This design was run with a modified .lib file in place of the original IHP SG13G2 PDK's. Gate delays, capacitances and power were changed (see the excerpt below), so these are not the results of the original IHP SG13G2. The PDK's .lef, .gds and wire RC files are unchanged.

`src/rtl/o_serdes_pkg.sv`:
```
// Shared definitions for the O_SERDES word-load sequencer: state encoding,
// load-period helper and counter widths.
package o_serdes_pkg;

    typedef enum logic [1:0] {
        ST_WAIT_LOCK = 2'd0,
        ST_SETTLE    = 2'd1,
        ST_WAIT_SYNC = 2'd2,
        ST_RUN       = 2'd3
    } ctrl_state_t;

    localparam int SETTLE_CNT_W  = 10;
    localparam int TIMEOUT_CNT_W = 12;
    localparam int PHASE_W       = 4;

    // Load period in serial-clock cycles: DDR shifts two bits per cycle.
    function automatic int calc_period(input int width, input bit is_ddr);
        return is_ddr ? (width / 2) : width;
    endfunction

endpackage

```
`src/rtl/o_serdes_sync2.sv`:
```
// Two-flop synchronizer with asynchronous active-low clear.
module o_serdes_sync2 (
    input  logic clk,
    input  logic rst_n,
    input  logic d,
    output logic q
);

    logic meta_reg;
    logic sync_reg;

    always_ff @(posedge clk or negedge rst_n) begin
        if (!rst_n) begin
            meta_reg <= 1'b0;
            sync_reg <= 1'b0;
        end else begin
            meta_reg <= d;
            sync_reg <= meta_reg;
        end
    end

    assign q = sync_reg;

endmodule

```
`src/rtl/o_serdes_load_ctrl.sv`:
```
// Word-load sequencer for bonded O_SERDES lanes: lock settle, sync alignment,
// periodic LOAD_WORD / CHANNEL_BOND_SYNC_OUT. Optional SLIP input: O_SERDES_LOAD_CTRL_SLIP_EN.
module o_serdes_load_ctrl
    import o_serdes_pkg::*;
#(
    parameter     DATA_RATE    = "SDR",
    parameter int WIDTH        = 4,
    parameter int LOCK_WAIT    = 16,
    parameter int SYNC_TIMEOUT = 255
) (
    input  logic       PLL_CLK,
    input  logic       RST,
    input  logic       PLL_LOCK,
    input  logic       CHANNEL_BOND_SYNC_IN,
    input  logic       ENABLE,
`ifdef O_SERDES_LOAD_CTRL_SLIP_EN
    input  logic       SLIP,
`endif
    output logic       LOAD_WORD,
    output logic       CHANNEL_BOND_SYNC_OUT,
    output logic [3:0] PHASE,
    output logic       READY,
    output logic       SYNC_ERR
);

    localparam bit IS_DDR = (DATA_RATE == "DDR");
    localparam int P      = calc_period(WIDTH, IS_DDR);

    localparam logic [SETTLE_CNT_W-1:0]  SETTLE_LAST  = SETTLE_CNT_W'(LOCK_WAIT - 1);
    localparam logic [TIMEOUT_CNT_W-1:0] TIMEOUT_LAST = TIMEOUT_CNT_W'(SYNC_TIMEOUT - 1);
    localparam logic [PHASE_W-1:0]       PHASE_LAST   = PHASE_W'(P - 1);

    generate
        if ((DATA_RATE != "SDR") && (DATA_RATE != "DDR")) begin : g_bad_rate
            $error("o_serdes_load_ctrl: DATA_RATE must be \"SDR\" or \"DDR\"");
        end
        if ((WIDTH < 3) || (WIDTH > 10)) begin : g_bad_width
            $error("o_serdes_load_ctrl: WIDTH must be 3..10");
        end
        if (IS_DDR && ((WIDTH % 2) != 0)) begin : g_odd_ddr
            $error("o_serdes_load_ctrl: DDR requires an even WIDTH");
        end
        if ((LOCK_WAIT < 1) || (LOCK_WAIT > 1023)) begin : g_bad_lock_wait
            $error("o_serdes_load_ctrl: LOCK_WAIT must be 1..1023");
        end
        if ((SYNC_TIMEOUT < 1) || (SYNC_TIMEOUT > 4095)) begin : g_bad_timeout
            $error("o_serdes_load_ctrl: SYNC_TIMEOUT must be 1..4095");
        end
    endgenerate

    // Bit 0: PLL lock, bit 1: channel-bond sync marker.
    logic [1:0] async_in;
    logic [1:0] sync_out;

    assign async_in = {CHANNEL_BOND_SYNC_IN, PLL_LOCK};

    generate
        for (genvar gi = 0; gi < 2; gi++) begin : g_sync
            o_serdes_sync2 u_sync2 (
                .clk   (PLL_CLK),
                .rst_n (RST),
                .d     (async_in[gi]),
                .q     (sync_out[gi])
            );
        end
    endgenerate

    logic lock_s;
    logic sync_s;
    logic sync_prev_reg;
    logic sync_edge;
    logic keep_going;

    assign lock_s     = sync_out[0];
    assign sync_s     = sync_out[1];
    assign sync_edge  = sync_s & ~sync_prev_reg;
    assign keep_going = lock_s & ENABLE;

    ctrl_state_t              state_reg,       state_next;
    logic [SETTLE_CNT_W-1:0]  settle_cnt_reg,  settle_cnt_next;
    logic [TIMEOUT_CNT_W-1:0] timeout_cnt_reg, timeout_cnt_next;
    logic [PHASE_W-1:0]       phase_reg,       phase_next;
    logic                     sync_err_reg,    sync_err_next;
    logic                     load_word_reg,   load_word_next;
    logic                     bond_out_reg,    bond_out_next;
    logic                     ready_reg,       ready_next;
`ifdef O_SERDES_LOAD_CTRL_SLIP_EN
    localparam logic [PHASE_W-1:0] SLIP_GUARD_INIT = PHASE_W'(P - 1);
    logic [PHASE_W-1:0]       slip_guard_reg,  slip_guard_next;
`endif

    always_comb begin
        state_next       = state_reg;
        settle_cnt_next  = settle_cnt_reg;
        timeout_cnt_next = timeout_cnt_reg;
        phase_next       = '0;
        sync_err_next    = sync_err_reg;
`ifdef O_SERDES_LOAD_CTRL_SLIP_EN
        slip_guard_next  = '0;
`endif
        case (state_reg)
            ST_WAIT_LOCK: begin
                if (keep_going) begin
                    state_next      = ST_SETTLE;
                    settle_cnt_next = '0;
                end
            end
            ST_SETTLE: begin
                if (!keep_going) begin
                    state_next = ST_WAIT_LOCK;
                end else if (settle_cnt_reg == SETTLE_LAST) begin
                    state_next       = ST_WAIT_SYNC;
                    timeout_cnt_next = '0;
                end else begin
                    settle_cnt_next = settle_cnt_reg + 1'b1;
                end
            end
            ST_WAIT_SYNC: begin
                // A sync edge on the timeout cycle wins: the lane aligned in time.
                if (!keep_going) begin
                    state_next = ST_WAIT_LOCK;
                end else if (sync_edge) begin
                    state_next = ST_RUN;
                end else if (timeout_cnt_reg == TIMEOUT_LAST) begin
                    state_next    = ST_RUN;
                    sync_err_next = 1'b1;
                end else begin
                    timeout_cnt_next = timeout_cnt_reg + 1'b1;
                end
            end
            ST_RUN: begin
                if (!keep_going) begin
                    state_next = ST_WAIT_LOCK;
                end else begin
`ifdef O_SERDES_LOAD_CTRL_SLIP_EN
                    if (slip_guard_reg != '0) begin
                        slip_guard_next = slip_guard_reg - 1'b1;
                    end
`endif
                    if (sync_edge) begin
                        phase_next = '0;
`ifdef O_SERDES_LOAD_CTRL_SLIP_EN
                    end else if (SLIP && (slip_guard_reg == '0)) begin
                        phase_next      = phase_reg;
                        slip_guard_next = SLIP_GUARD_INIT;
`endif
                    end else if (phase_reg == PHASE_LAST) begin
                        phase_next = '0;
                    end else begin
                        phase_next = phase_reg + 1'b1;
                    end
                end
            end
            default: begin
                state_next = ST_WAIT_LOCK;
            end
        endcase

        // Strobes are decoded from the next phase so they register alongside PHASE.
        ready_next     = (state_next == ST_RUN);
        load_word_next = ready_next && (phase_next == PHASE_LAST);
        bond_out_next  = ready_next && (phase_next == '0);
    end

    always_ff @(posedge PLL_CLK or negedge RST) begin
        if (!RST) begin
            state_reg       <= ST_WAIT_LOCK;
            settle_cnt_reg  <= '0;
            timeout_cnt_reg <= '0;
            phase_reg       <= '0;
            sync_err_reg    <= 1'b0;
            load_word_reg   <= 1'b0;
            bond_out_reg    <= 1'b0;
            ready_reg       <= 1'b0;
            sync_prev_reg   <= 1'b0;
`ifdef O_SERDES_LOAD_CTRL_SLIP_EN
            slip_guard_reg  <= '0;
`endif
        end else begin
            state_reg       <= state_next;
            settle_cnt_reg  <= settle_cnt_next;
            timeout_cnt_reg <= timeout_cnt_next;
            phase_reg       <= phase_next;
            sync_err_reg    <= sync_err_next;
            load_word_reg   <= load_word_next;
            bond_out_reg    <= bond_out_next;
            ready_reg       <= ready_next;
            sync_prev_reg   <= sync_s;
`ifdef O_SERDES_LOAD_CTRL_SLIP_EN
            slip_guard_reg  <= slip_guard_next;
`endif
        end
    end

    assign LOAD_WORD             = load_word_reg;
    assign CHANNEL_BOND_SYNC_OUT = bond_out_reg;
    assign PHASE                 = phase_reg;
    assign READY                 = ready_reg;
    assign SYNC_ERR              = sync_err_reg;

endmodule

```
`config.mk`:
```
export PLATFORM = ihp-sg13g2
export DESIGN_NAME = o_serdes_load_ctrl
export DESIGN_NICKNAME = d
export VERILOG_FILES = /design/src/rtl/o_serdes_pkg.sv /design/src/rtl/o_serdes_sync2.sv /design/src/rtl/o_serdes_load_ctrl.sv
export SDC_FILE = /design/constraint.sdc
export NUM_CORES = 1
export LEC_CHECK = 0
export BUFFER_PORTS_ARGS = -buffer_cell sg13g2_buf_4
export CORE_UTILIZATION = 53
export DETAILED_ROUTE_END_ITERATION = 7
export GPL_TIMING_DRIVEN = 1
export HOLD_SLACK_MARGIN = 0.06
export LIB_FILES = /design/modified/sg13g2_stdcell_typ_1p20V_25C.lib
export PLACE_DENSITY = 0.76
export SKIP_CTS_REPAIR_TIMING = 1
export SLEW_MARGIN = 20
export SYNTH_ARGS = -nofsm -noshare
export SYNTH_HDL_FRONTEND = slang
export SYNTH_SLANG_ARGS = --single-unit
```
`constraint.sdc`:
```
create_clock -name PLL_CLK -period 0.9 [get_ports PLL_CLK]
set_clock_uncertainty 0.15 [all_clocks]
set_input_delay 0.09 -clock PLL_CLK [delete_from_list [all_inputs] [get_ports PLL_CLK]]
set_output_delay 0.09 -clock PLL_CLK [all_outputs]
set_load 0.1 [all_outputs]
```
`ihp-sg13g2_excerpts/config.mk`:
```
# Some lines of ihp-sg13g2/config.mk
# The design's config.mk overrides what is set with ?=.
export DONT_USE_CELLS += \
sg13g2_lgcp_1 \
sg13g2_sighold \
sg13g2_slgcp_1 \
sg13g2_dfrbp_2
export CORE_MARGIN ?= 17.5
export PLACE_DENSITY ?= 0.65
export MIN_ROUTING_LAYER    ?= Metal2
export MAX_ROUTING_LAYER    ?= Metal5
```
`ihp-sg13g2_excerpts/tech.lef`:
```
# Some lines of ihp-sg13g2/lef/sg13g2_tech.lef
LAYER Metal1
  TYPE ROUTING ;
  DIRECTION HORIZONTAL ;
  PITCH 0.42 ;
  WIDTH 0.16 ;
END Metal1
LAYER Metal2
  TYPE ROUTING ;
  DIRECTION VERTICAL ;
  PITCH 0.48 ;
  WIDTH 0.20 ;
END Metal2
LAYER Metal3
  TYPE ROUTING ;
  DIRECTION HORIZONTAL ;
  PITCH 0.42 ;
  WIDTH 0.20 ;
END Metal3
LAYER Metal4
  TYPE ROUTING ;
  DIRECTION VERTICAL ;
  PITCH 0.48 ;
  WIDTH 0.20 ;
END Metal4
LAYER Metal5
  TYPE ROUTING ;
  DIRECTION HORIZONTAL ;
  PITCH 0.42 ;
  WIDTH 0.20 ;
END Metal5
# Some lines of ihp-sg13g2/lef/sg13g2_stdcell.lef
SITE CoreSite
  CLASS CORE ;
  SIZE 0.48 BY 3.78 ;
END CoreSite
```
`ihp-sg13g2_excerpts/setRC.tcl`:
```
# Some lines of ihp-sg13g2/setRC.tcl
# kohm/um and pF/um, for estimates until the routed wires are extracted.
set_layer_rc -layer Metal2 -resistance 2.53519E-03 -capacitance 1.69121E-04
set_layer_rc -layer Metal3 -resistance 1.54329E-03 -capacitance 1.82832E-04
set_layer_rc -layer Metal4 -resistance 6.31424E-04 -capacitance 1.66454E-04
set_layer_rc -layer Metal5 -resistance 6.84051E-04 -capacitance 8.57431E-05
set_wire_rc -signal -resistance 2.07259E-03 -capacitance 1.73072E-04
set_wire_rc -clock -resistance 2.48603E-03 -capacitance 1.44812E-04
```
`ihp-sg13g2_excerpts/modified/cells.lib`:
```
/* modified .lib (not the original values) */
/* Excerpt of the modified library that the flow read. Cells: for some kinds of gate, the type with
   the most total area after synthesis (run 1). It also covers part of the worst setup path after
   layout (run 1). Some of that path's arcs have their delay table, with only the index points near
   the path's slews and loads. Of an arc's conditions, only those that set its delay on the path are
   kept. The other tables are samples, cut to their first index points. Everything else is left out.
   */
/* /design/modified/sg13g2_stdcell_typ_1p20V_25C.lib (modified) */
library (sg13g2_stdcell_typ_1p20V_25C) {
  delay_model : table_lookup;
  capacitive_load_unit (1,pf);
  leakage_power_unit : "1pW";
  time_unit : "1ns";
  voltage_unit : "1V";
  nom_voltage : 1.2;
  power_lut_template (POWER_7x7ds1) {
    variable_1 : input_transition_time;
    variable_2 : total_output_net_capacitance;
  }
  lu_table_template (TIMING_DELAY_7x7ds1) {
    variable_1 : input_net_transition;
    variable_2 : total_output_net_capacitance;
  }
  power_lut_template (passive_POWER_7x1ds1) {
    variable_1 : input_transition_time;
  }
  cell (sg13g2_a21o_1) {
    area : 12.7008;
    pin (X) {
      direction : "output";
      function : "((A1*A2)+B1)";
      timing () {
        related_pin : "A2";
        timing_sense : positive_unate;
        timing_type : combinational;
        when : "!B1";
        cell_rise (TIMING_DELAY_7x7ds1) {
          index_1 ("0.0186, 0.0966");
          index_2 ("0.001, 0.0234");
          values ( \
            "0.0457331, 0.0838501", \
            "0.0636719, 0.102018" \
          );
        }
      }
    }
    pin (A1) {
      direction : "input";
      capacitance : 0.00339697;
    }
    pin (A2) {
      direction : "input";
      capacitance : 0.00350918;
    }
    pin (B1) {
      direction : "input";
      capacitance : 0.00328954;
    }
  }
  cell (sg13g2_a21oi_1) {
    area : 9.072;
    cell_leakage_power : 206.059;
    pin (Y) {
      direction : "output";
      function : "!((A1*A2)+B1)";
      internal_power () {
        related_pin : "B1";
        rise_power (POWER_7x7ds1) {
          index_1 ("0.0186, 0.0966");
          index_2 ("0.001, 0.0234");
          values ( \
            "0.00145515, 0.00174549", \
            "0.00141658, 0.00158401" \
          );
        }
      }
    }
    pin (A1) {
      direction : "input";
      capacitance : 0.0037674;
    }
    pin (A2) {
      direction : "input";
      capacitance : 0.00381186;
    }
    pin (B1) {
      direction : "input";
      capacitance : 0.00359786;
    }
  }
  cell (sg13g2_and4_1) {
    area : 14.5152;
    cell_leakage_power : 325.085;
    pin (X) {
      direction : "output";
      function : "(A*B*C*D)";
      timing () {
        related_pin : "D";
        timing_sense : positive_unate;
        timing_type : combinational;
        cell_rise (TIMING_DELAY_7x7ds1) {
          index_1 ("0.0186, 0.0966");
          index_2 ("0.0234, 0.039");
          values ( \
            "0.193588, 0.233197", \
            "0.218238, 0.257736" \
          );
        }
      }
    }
    pin (A) {
      direction : "input";
      capacitance : 0.00277263;
    }
    pin (B) {
      direction : "input";
      capacitance : 0.00292007;
    }
    pin (C) {
      direction : "input";
      capacitance : 0.00291469;
    }
    pin (D) {
      direction : "input";
      capacitance : 0.00292401;
    }
  }
  cell (sg13g2_buf_8) {
    area : 23.5872;
    cell_leakage_power : 1080.6;
    pin (X) {
      direction : "output";
      function : "A";
      timing () {
        related_pin : "A";
        timing_sense : positive_unate;
        timing_type : combinational;
        cell_rise (TIMING_DELAY_7x7ds1) {
          index_1 ("0.0186, 0.0966");
          index_2 ("0.001, 0.1872, 0.312");
          values ( \
            "0.0407854, 0.093959, 0.125982", \
            "0.0683853, 0.122417, 0.154331" \
          );
        }
      }
    }
    pin (A) {
      direction : "input";
      capacitance : 0.00899407;
    }
  }
  cell (sg13g2_dfrbpq_1) {
    area : 48.9888;
    cell_leakage_power : 597.304;
    pin (Q) {
      direction : "output";
      function : "IQ";
      timing () {
        related_pin : "CLK";
        timing_sense : non_unate;
        timing_type : rising_edge;
        cell_rise (TIMING_DELAY_7x7ds1) {
          index_1 ("0.0186, 0.0966");
          index_2 ("0.001, 0.0234");
          values ( \
            "0.12036, 0.170598", \
            "0.14929, 0.199971" \
          );
        }
      }
    }
    pin (CLK) {
      direction : "input";
      capacitance : 0.00279738;
      internal_power () {
        rise_power (passive_POWER_7x1ds1) {
          index_1 ("0.0186, 0.0966, 0.174");
          values ( \
            "0.0100526, 0.00970106, 0.00972508" \
          );
        }
      }
    }
    pin (D) {
      direction : "input";
      capacitance : 0.00143382;
    }
    pin (RESET_B) {
      direction : "input";
      capacitance : 0.00513753;
    }
    ff (IQ,IQN) {
      clear : "RESET_B'";
      clocked_on : "CLK";
      next_state : "D";
    }
  }
  cell (sg13g2_inv_1) {
    area : 5.4432;
    cell_leakage_power : 91.3546;
    pin (Y) {
      direction : "output";
      function : "!(A)";
      timing () {
        related_pin : "A";
        timing_sense : negative_unate;
        timing_type : combinational;
        cell_rise (TIMING_DELAY_7x7ds1) {
          index_1 ("0.0186, 0.0966");
          index_2 ("0.001, 0.0234");
          values ( \
            "0.0170687, 0.0704644", \
            "0.0330617, 0.105725" \
          );
        }
      }
    }
    pin (A) {
      direction : "input";
      capacitance : 0.00266673;
    }
  }
  cell (sg13g2_mux2_1) {
    area : 18.144;
    cell_leakage_power : 266.046;
    pin (X) {
      direction : "output";
      function : "(!S*A0)+(S*A1)";
      timing () {
        related_pin : "A0";
        timing_sense : positive_unate;
        timing_type : combinational;
        cell_rise (TIMING_DELAY_7x7ds1) {
          index_1 ("0.0186, 0.0966, 0.174");
          index_2 ("0.001, 0.0234, 0.039");
          values ( \
            "0.0575442, 0.108982, 0.141314", \
            "0.0834113, 0.135091, 0.167494", \
            "0.101014, 0.153344, 0.185851" \
          );
        }
      }
    }
    pin (A0) {
      direction : "input";
      capacitance : 0.00272494;
    }
    pin (A1) {
      direction : "input";
      capacitance : 0.00282692;
    }
    pin (S) {
      direction : "input";
      capacitance : 0.0049493;
    }
  }
  cell (sg13g2_nand2_1) {
    area : 7.2576;
    cell_leakage_power : 129.181;
    pin (Y) {
      direction : "output";
      function : "!(A*B)";
      timing () {
        related_pin : "B";
        timing_sense : negative_unate;
        timing_type : combinational;
        cell_rise (TIMING_DELAY_7x7ds1) {
          index_1 ("0.0186, 0.0966, 0.174, 0.3294");
          index_2 ("0.001, 0.0234");
          values ( \
            "0.0142987, 0.048728", \
            "0.0282078, 0.0720754", \
            "0.0356065, 0.090774", \
            "0.045388, 0.12007" \
          );
        }
      }
      internal_power () {
        related_pin : "B";
        rise_power (POWER_7x7ds1) {
          index_1 ("0.0186, 0.0966");
          index_2 ("0.001, 0.0234, 0.039");
          values ( \
            "0.00191815, 0.00206323, 0.00203896", \
            "0.00176814, 0.00192937, 0.00193448" \
          );
        }
      }
    }
    pin (A) {
      direction : "input";
      capacitance : 0.00354969;
    }
    pin (B) {
      direction : "input";
      capacitance : 0.00366309;
    }
  }
  cell (sg13g2_nand4_1) {
    area : 10.8864;
    pin (Y) {
      direction : "output";
      function : "!(A*B*C*D)";
      timing () {
        related_pin : "D";
        timing_sense : negative_unate;
        timing_type : combinational;
        cell_fall (TIMING_DELAY_7x7ds1) {
          index_1 ("0.0966, 0.174");
          index_2 ("0.001, 0.0234");
          values ( \
            "0.0587488, 0.156592", \
            "0.06831, 0.169255" \
          );
        }
      }
    }
    pin (A) {
      direction : "input";
      capacitance : 0.00353137;
    }
    pin (B) {
      direction : "input";
      capacitance : 0.00370272;
    }
    pin (C) {
      direction : "input";
      capacitance : 0.00372576;
    }
    pin (D) {
      direction : "input";
      capacitance : 0.00368919;
    }
  }
  cell (sg13g2_nor2_1) {
    area : 7.2576;
    cell_leakage_power : 87.0697;
    pin (Y) {
      direction : "output";
      function : "!(A+B)";
      timing () {
        related_pin : "A";
        timing_sense : negative_unate;
        timing_type : combinational;
        cell_rise (TIMING_DELAY_7x7ds1) {
          index_1 ("0.0186, 0.0966, 0.174");
          index_2 ("0.001, 0.0234, 0.039");
          values ( \
            "0.0289441, 0.119313, 0.18126", \
            "0.0452713, 0.140788, 0.202943", \
            "0.0541429, 0.159525, 0.222474" \
          );
        }
      }
    }
    pin (A) {
      direction : "input";
      capacitance : 0.00331434;
    }
    pin (B) {
      direction : "input";
      capacitance : 0.00318178;
    }
  }
  cell (sg13g2_o21ai_1) {
    area : 9.072;
    cell_leakage_power : 206.423;
    pin (Y) {
      direction : "output";
      function : "!((A1+A2)*B1)";
      timing () {
        related_pin : "A1";
        timing_sense : negative_unate;
        timing_type : combinational;
        cell_rise (TIMING_DELAY_7x7ds1) {
          index_1 ("0.0186, 0.0966");
          index_2 ("0.001, 0.0234");
          values ( \
            "0.0568153, 0.190083", \
            "0.0810461, 0.217627" \
          );
        }
      }
    }
    pin (A1) {
      direction : "input";
      capacitance : 0.00377614;
    }
    pin (A2) {
      direction : "input";
      capacitance : 0.00374147;
    }
    pin (B1) {
      direction : "input";
      capacitance : 0.00359479;
    }
  }
  cell (sg13g2_or4_1) {
    area : 14.5152;
    cell_leakage_power : 234.566;
    pin (X) {
      direction : "output";
      function : "(A+B+C+D)";
      timing () {
        related_pin : "A";
        timing_sense : positive_unate;
        timing_type : combinational;
        cell_rise (TIMING_DELAY_7x7ds1) {
          index_1 ("0.0186, 0.0966");
          index_2 ("0.001, 0.0234");
          values ( \
            "0.039179, 0.0795708", \
            "0.0641654, 0.104468" \
          );
        }
      }
    }
    pin (A) {
      direction : "input";
      capacitance : 0.00225143;
    }
    pin (B) {
      direction : "input";
      capacitance : 0.00217252;
    }
    pin (C) {
      direction : "input";
      capacitance : 0.00214402;
    }
    pin (D) {
      direction : "input";
      capacitance : 0.00207259;
    }
  }
  cell (sg13g2_xor2_1) {
    area : 14.5152;
    cell_leakage_power : 267.985;
    pin (X) {
      direction : "output";
      function : "(A^B)";
      timing () {
        related_pin : "A";
        timing_sense : non_unate;
        timing_type : combinational;
        cell_rise (TIMING_DELAY_7x7ds1) {
          index_1 ("0.0186, 0.0966, 0.174");
          index_2 ("0.001, 0.0234, 0.039");
          values ( \
            "0.0475682, 0.15444, 0.227637", \
            "0.0707451, 0.181251, 0.254686", \
            "0.0849285, 0.20382, 0.27787" \
          );
        }
      }
    }
    pin (A) {
      direction : "input";
      capacitance : 0.00563036;
    }
    pin (B) {
      direction : "input";
      capacitance : 0.0050329;
    }
  }
}
```
The following results are with the modified .lib, not the original.
# Cells and area after synthesis (run 1), for the excerpt's cell types

Instances and area:

| library cell                  | number | area of all instances (µm²) |
|---|---|---|
| dfrbpq_1                      | 37     | 1812.6 |
| a21oi_1                       | 19     | 172.4 |
| nand2_1                       | 19     | 137.9 |
| nand4_1                       | 11     | 119.8 |
| o21ai_1                       | 13     | 117.9 |
| mux2_1                        | 5      | 90.7 |
| a21o_1                        | 7      | 88.9 |
| nor2_1                        | 12     | 87.1 |
| inv_1                         | 13     | 70.8 |
| or4_1                         | 4      | 58.1 |
| buf_8                         | 2      | 47.2 |
| xor2_1                        | 3      | 43.5 |
| and4_1                        | 2      | 29.0 |
| types not in the excerpt (17) | 57     | 591.4 |
| all cells                     | 204    | 3467.2 |

# Slew, load and delay along the final worst setup path (run 1)

Extracted parasitics: loads include the wires, and delays are computed at the effective capacitance, not at the whole load.

Kind: register to register
Clock arrival at the launching flip-flop: 0.1555 ns

Arcs:

| library cell | arc    | transitions | wire delay to the input (ns) | input slew (ns) | fanout | load (pF) | arc delay (ns) |
|---|---|---|---|---|---|---|---|
| dfrbpq_1     | CLK->Q | rise->rise  | 0.0000                       | 0.0327          | 4      | 0.0174    | 0.1624 |
| and4_1       | D->X   | rise->rise  | 0.0001                       | 0.0605          | 5      | 0.0243    | 0.2090 |
| nand4_1      | D->Y   | rise->fall  | 0.0002                       | 0.1016          | 3      | 0.0136    | 0.1146 |
| nand2_1      | B->Y   | fall->rise  | 0.0001                       | 0.0971          | 4      | 0.0209    | 0.0671 |
| a21o_1       | A2->X  | rise->rise  | 0.0002                       | 0.0576          | 1      | 0.0035    | 0.0589 |

Arrival time: 0.7681 ns
Data required time: 0.8159 ns
Setup slack: 0.0478 ns

The following results are with the modified .lib, not the original.
==> results.md, run 1 <==
- Slowest stage delay, CP: ~0.21 ns
- R2r startpoint: settle_cnt_reg[3]$_DFFE_PN0P_
- Post-synthesis sequential area ratio: 0.523
- Design Area, Final: 4100 sq um
- Area grow syn2layout: 18.3%
- Critical path's top delay family: simple AND/OR/NAND/NOR gates
- Worst Setup End Kind: flop
- DP Cell Count: approximately 240
- GRT Total Usage: 0.0600
- Tap Cells: 0
- Initial Utilization: 0.545
- PD cells: about 740 nW/um^2
- RSZ-0062 raised after global routing: yes
- HPWL after DPL: 4250 um
- CP max-delay cell: and4_1
- FMAX: around 1.2 GHz
- Max clock buf depth: 2
- First-pass GRT wire length: just over 9000 um
- Vias: around 1.6k
- CP cell instances: and4_1 > nand4_1 > nand2_1 > a21o_1
- Pin count of the biggest net entering global routing: 9
- Metal3 Routed Length: ~2400 um
- Chip width: 116 um
- Nets@finish: between 200 and 300
- Post-Syn Area: about 3500 sq um
- Critical path buffers and inverters: 0
- Routed wl Metal4: about 160 um
- Root buffer cell: buf_4
- CORE AREA: 6360 sq um
- Pre-antenna DRT Iters: 4
- Worst-Margin Slew: approximately 0.17 ns
- Worst setup path start: settle_cnt_reg[3]$_DFFE_PN0P_
- Setup TNS: 0 ns
- Final setup violation count: 0
- Post-route ant nets: 0
- Crit path max fanout: 5
- Number of core rows: 21
- Clock Latency Late Sink: 0.16 ns
- Final wirelength: approximately 5600 um
- Slew headroom: 0.931
- Max reg flops: 12
- Status: complete, no violations
- I/O Pins: 13
- Leakage Power: between 300 and 400 nW
- HP Start: ENABLE
- CP Data Required Time: a little over 0.8 ns
- Post-layout min period: between 0.8 and 0.9 ns
- Worst vdd ir: roughly 6400 uV
- Post-placement cell area: 3810 sq um
- Syn. warnings: 1
- Finished Layout Cells: 260
- DIE AREA: between 10000 and 15000 sq um
- Hold Fails Final Rpt: 0
- CP startpoint kind: flop
- Synthesized area per cell: roughly 17 sq um
- HP Class: in2reg
- Yosys cell types: 30
- Ant diodes: 0
- Crit Path Class: reg2reg
- DR DRC count: 0
- Max-capacitance violation count: 0
- Worst-path clk slew: about 0.030 ns
- Mapped Nets: about 210
- RD Place Congestion: about 0.47
- Flops & latches, synth: 37
- Die Ht: roughly 120 um
- Final slew viol count: 0
- CTS tree: built
- DRT iter0 DRCs: between 100 and 150
- FILL cells: ~310
- Max-fanout violation count: 0
- CP Data Arrival Time: approximately 0.77 ns
- Wire per inst: around 22 um
- GRT overflow: 0
- Initial antenna violation count: 0
- Layout cell share with drive strength beyond 1: 0.154
- Vias per inst: between 6 and 7
- H-Tree Depth: 3
- Wl on Metal2: ~3000 um
- Total CTS buffers: 9
- Port Buffers: 12
- Vias in the first global route: roughly 1.5k
- Sink Count: 37
- Mapped Cells: between 200 and 250
- Period utilisation layout: 0.947
==> report_power, final <==
group	switching [mW]	internal, mW	total (mW)
clock network	0.367	0.336	0.703
registers	0.0519	2.07	2.12
logic	0.136	0.0837	0.220
total	0.555	2.49	3.04
==> final timing paths <==
path,endpoint,cells past startpoint,slack [ns]
max,settle_cnt_reg[1]$_DFFE_PN0P_,4,0.05
min,CHANNEL_BOND_SYNC_OUT$_DFF_PN0_,4,0.0007
max reg2reg,settle_cnt_reg[1]$_DFFE_PN0P_,4,0.05
min reg2reg,timeout_cnt_reg[10]$_DFFE_PN0P_,2,0.08
max in group asynchronous,timeout_cnt_reg[10]$_DFFE_PN0P_,3,0.20
min in group asynchronous,timeout_cnt_reg[8]$_DFFE_PN0P_,2,0.21
==> cell usage after synthesis <==
library cell  count  share of area
a21oi_1          19          0.050
or3_1             4          0.015
and4_1            2         0.0084
buf_1             1         0.0021
and2_1            3         0.0078
o21ai_1          13          0.034
nor2b_1           3         0.0078
nand4_1          11          0.035
nor4_2            1         0.0063
nand2b_1          5          0.013
dfrbpq_1         37           0.52
buf_2             3         0.0078
or2_1             2         0.0052
a21o_1            7          0.026
xor2_1            3          0.013
mux2_1            5          0.026
nor4_1            5          0.016
buf_8             2          0.014
nor2_1           12          0.025
nand3b_1          3          0.011
and2_2            1         0.0031
inv_1            13          0.020
nand3_1          14          0.037
xnor2_1           2         0.0084
nor2_2            2         0.0063
nor3_1            4          0.010
a22oi_1           3         0.0094
or4_1             4          0.017
nand2_1          19          0.040
nor3_2            1         0.0047
==> worst reg2reg max path: stages (launching register included) <==
cell and delay, ns:
dfrbpq_1 0.16, and4_1 0.21, nand4_1 0.11, nand2_1 0.07, a21o_1 0.06
==> per-stage QoR <==
step           utilization  hold WS (ns)  setup slack, ns  power [mW]
2_1_floorplan            -       -0.0352           0.0102        2.24
4_1_cts              0.624        -0.155           0.0347        3.05
5_1_grt              0.644      -0.00656         -0.00303        3.18
6_report             0.644      0.000734           0.0478        3.04
3_3_place_gp         0.599      -0.00889           0.0546        2.33
3_5_place_dp         0.599      -0.00902           0.0421        2.33
==> area by class of cell <==
cell class / count / area, sq um / share of cell area
inverters: 13 / 70.8 / 0.0173
multi-input cells: 148 / 1530 / 0.372
repair buffers: 50 / 528 / 0.129
flip-flops and latches: 37 / 1820 / 0.443
clock buffers: 12 / 158 / 0.0385
==> logic make-up (layout without fill, tap and decap cells) <==
family,after synthesis,in the layout,share of synthesized area
compound gates,42,42,0.119
xor+xnor,5,5,0.0209
buf+inv,19,75,0.0440
flops,37,37,0.523
mux,5,5,0.0262
simple gates,96,96,0.267
==> placed cells by master, fill, tap and decap left out, types with 5 or more instances in the layout <==
cell           count
a21o_1             7
a21oi_1           19
buf_1             27
buf_2              7
buf_4             21
dfrbpq_1          34
dlygate4sd3_1      6
inv_1             13
mux2_1             5
nand2_1           19
nand2b_1           5
nand3_1           14
nand4_1           11
nor2_1            12
o21ai_1           13
==> per-layer routing <==
layer | GRT usage | up-vias | part of all wire
Metal1 | - | 870 | -
Metal2 | 0.157 | 737 | 0.55
Metal3 | 0.0914 | 33 | 0.42
Metal4 | 0 | 2 | 0.027
Metal5 | 0 | - | 0.0012
Note: power is estimated with default switching activity, not from simulation.
==> run 2: changes to the inputs <==
Settings changed: RECOVER_POWER set to 50.
The following results are with the modified .lib, not the original.
==> results.md, run 2 (synthesis results as in run 1) <==
- Wire per inst: ~22 um
- Hold Fails Final Rpt: 1
- Initial Utilization: 0.545
- Highest-count cells in the layout ignoring fill and taps: dfrbpq_1 (34), buf_1 (31), nand2_1 (19), a21oi_1 (19)
- GRT Total Usage: 0.0600
- Final wirelength: 5680 um
- Root buffer cell: buf_4
- Max reg flops: 12
- Total CTS buffers: 9
- RSZ-0062 raised after global routing: yes
- H-Tree Depth: 3
- GRT Max-Usage Layer: Metal2
- First-pass GRT wire length: between 9000 and 10000 um
- Clock Latency Late Sink: about 0.16 ns
- CORE AREA: around 6400 sq um
- Crit Path Class: reg2reg
- DIE AREA: about 13000 sq um
- R2r startpoint: settle_cnt_reg[3]$_DFFE_PN0P_
- Port Buffers: 12
- Post-layout min period: 0.850 ns
- Vias: 1638
- HPWL after DPL: about 4200 um
- GRT overflow: 0
- Nets@finish: 264
- FILL cells: around 310
- GRT Metal4 Usage: 0
- Metal3 Usage GRT: 0.0914
- Sink Count: 37
- Worst vdd ir: around 7800 uV
- HP Start: ENABLE
- Initial antenna violation count: 0
- DR DRC count: 0
- Max clock buf depth: 2
- Failing checks: negative hold slack
- FMAX: around 1.2 GHz
- Final setup violation count: 0
- Setup TNS: 0 ns
- Die Ht: 116 um
- CP Data Required Time: about 0.8 ns
- Pre-antenna DRT Iters: 4
- Worst Setup EP: settle_cnt_reg[1]$_DFFE_PN0P_
- Worst reg2reg path depth: 4
- Post-route ant nets: 0
- Number of core rows: 21
- Period utilisation layout: 0.944
- Ant diodes: 0
- Worst Setup End Kind: flop
- Max-capacitance violation count: 0
- Metal2 Track Usage GR: 0.157
- Pin count of the biggest net entering global routing: 9
- Most common cell after layout, fill and taps aside: dfrbpq_1
- Worst reg2reg setup slack: ~0.050 ns
- DRT iter0 DRCs: between 100 and 150
- HP Class: in2reg
- Vias in the first global route: 1546
- Tap Cells: 0
- Vias per inst: 6.30
- Final slew viol count: 0
- Status: complete, but fails checks
- Chip width: between 100 and 150 um
- I/O Pins: 13
- Slew headroom: 0.876
- Final Util: 0.639
- CP Data Arrival Time: ~0.77 ns
- Leakage Power: between 300 and 400 nW
- RD Place Congestion: around 0.47
- Finished Layout Cells: 260
- Worst setup path start: settle_cnt_reg[3]$_DFFE_PN0P_
- Worst-path clk slew: around 0.03 ns
- CP startpoint kind: flop
- Crit path max fanout: 5
- Hold_ws: -0.00230 ns
- Layout cell share with drive strength beyond 1: 0.131
- PD cells: roughly 750 nW/um^2
- CTS tree: built
- FF-to-FF End: settle_cnt_reg[1]$_DFFE_PN0P_
- Worst-Margin Slew: between 0.3 and 0.4 ns
- Area grow syn2layout: 17.3%
- DP Cell Count: 242
- Max-fanout violation count: 0
-- run 2: per-layer routing --
metal	up-vias	wire length (um)
Metal1	869	-
Metal2	739	3130
Metal3	28	2410
Metal4	2	136
Metal5	-	7
-- run 2: report_power, final --
group / switching [mW] / internal, mW
Clock: 0.367 / 0.336
Sequential: 0.0519 / 2.07
Combinational: 0.137 / 0.0820
Total: 0.556 / 2.49
-- run 2: area by class of cell --
class / instances / area, sq um / area share
Sequential cell: 37 / 1820 / 0.447
Multi-Input combinational cell: 148 / 1530 / 0.375
Timing Repair Buffer: 50 / 494 / 0.121
Clock buffer: 12 / 158 / 0.0388
Inverter: 13 / 70.8 / 0.0174
-- run 2: critical path: stages, from the launching register on --
cell,delay (ns)
dfrbpq_1,0.16
and4_1,0.21
nand4_1,0.11
nand2_1,0.07
a21o_1,0.06
-- run 2: worst min path at each step --
| stage | endpoint | slack, ns | depth (start not counted) |
|---|---|---|---|
| final | CHANNEL_BOND_SYNC_OUT$_DFF_PN0_ | -0.002 | 4 |
| after global routing | READY$_DFF_PN0_ | -0.007 | 4 |
| after CTS | g_sync[1].u_sync2.meta_reg$_DFF_PN0_ | -0.15 | 1 |
| after detailed placement | g_sync[0].u_sync2.q$_DFF_PN0_ | -0.009 | 0 |
| after global placement | g_sync[0].u_sync2.q$_DFF_PN0_ | -0.009 | 0 |
| after floorplan | g_sync[0].u_sync2.meta_reg$_DFF_PN0_ | -0.04 | 0 |
-- run 2: per-stage QoR --
step | total power [mW] | instance area (sq um) | setup slack, ns
5_1_grt | 3.18 | 4070 | -0.00303
6_report | 3.04 | 4070 | 0.0503
3_3_place_gp | 2.33 | 3810 | 0.0546
2_1_floorplan | 2.24 | 3470 | 0.0102
4_1_cts | 3.05 | 3970 | 0.0347
3_5_place_dp | 2.33 | 3810 | 0.0421
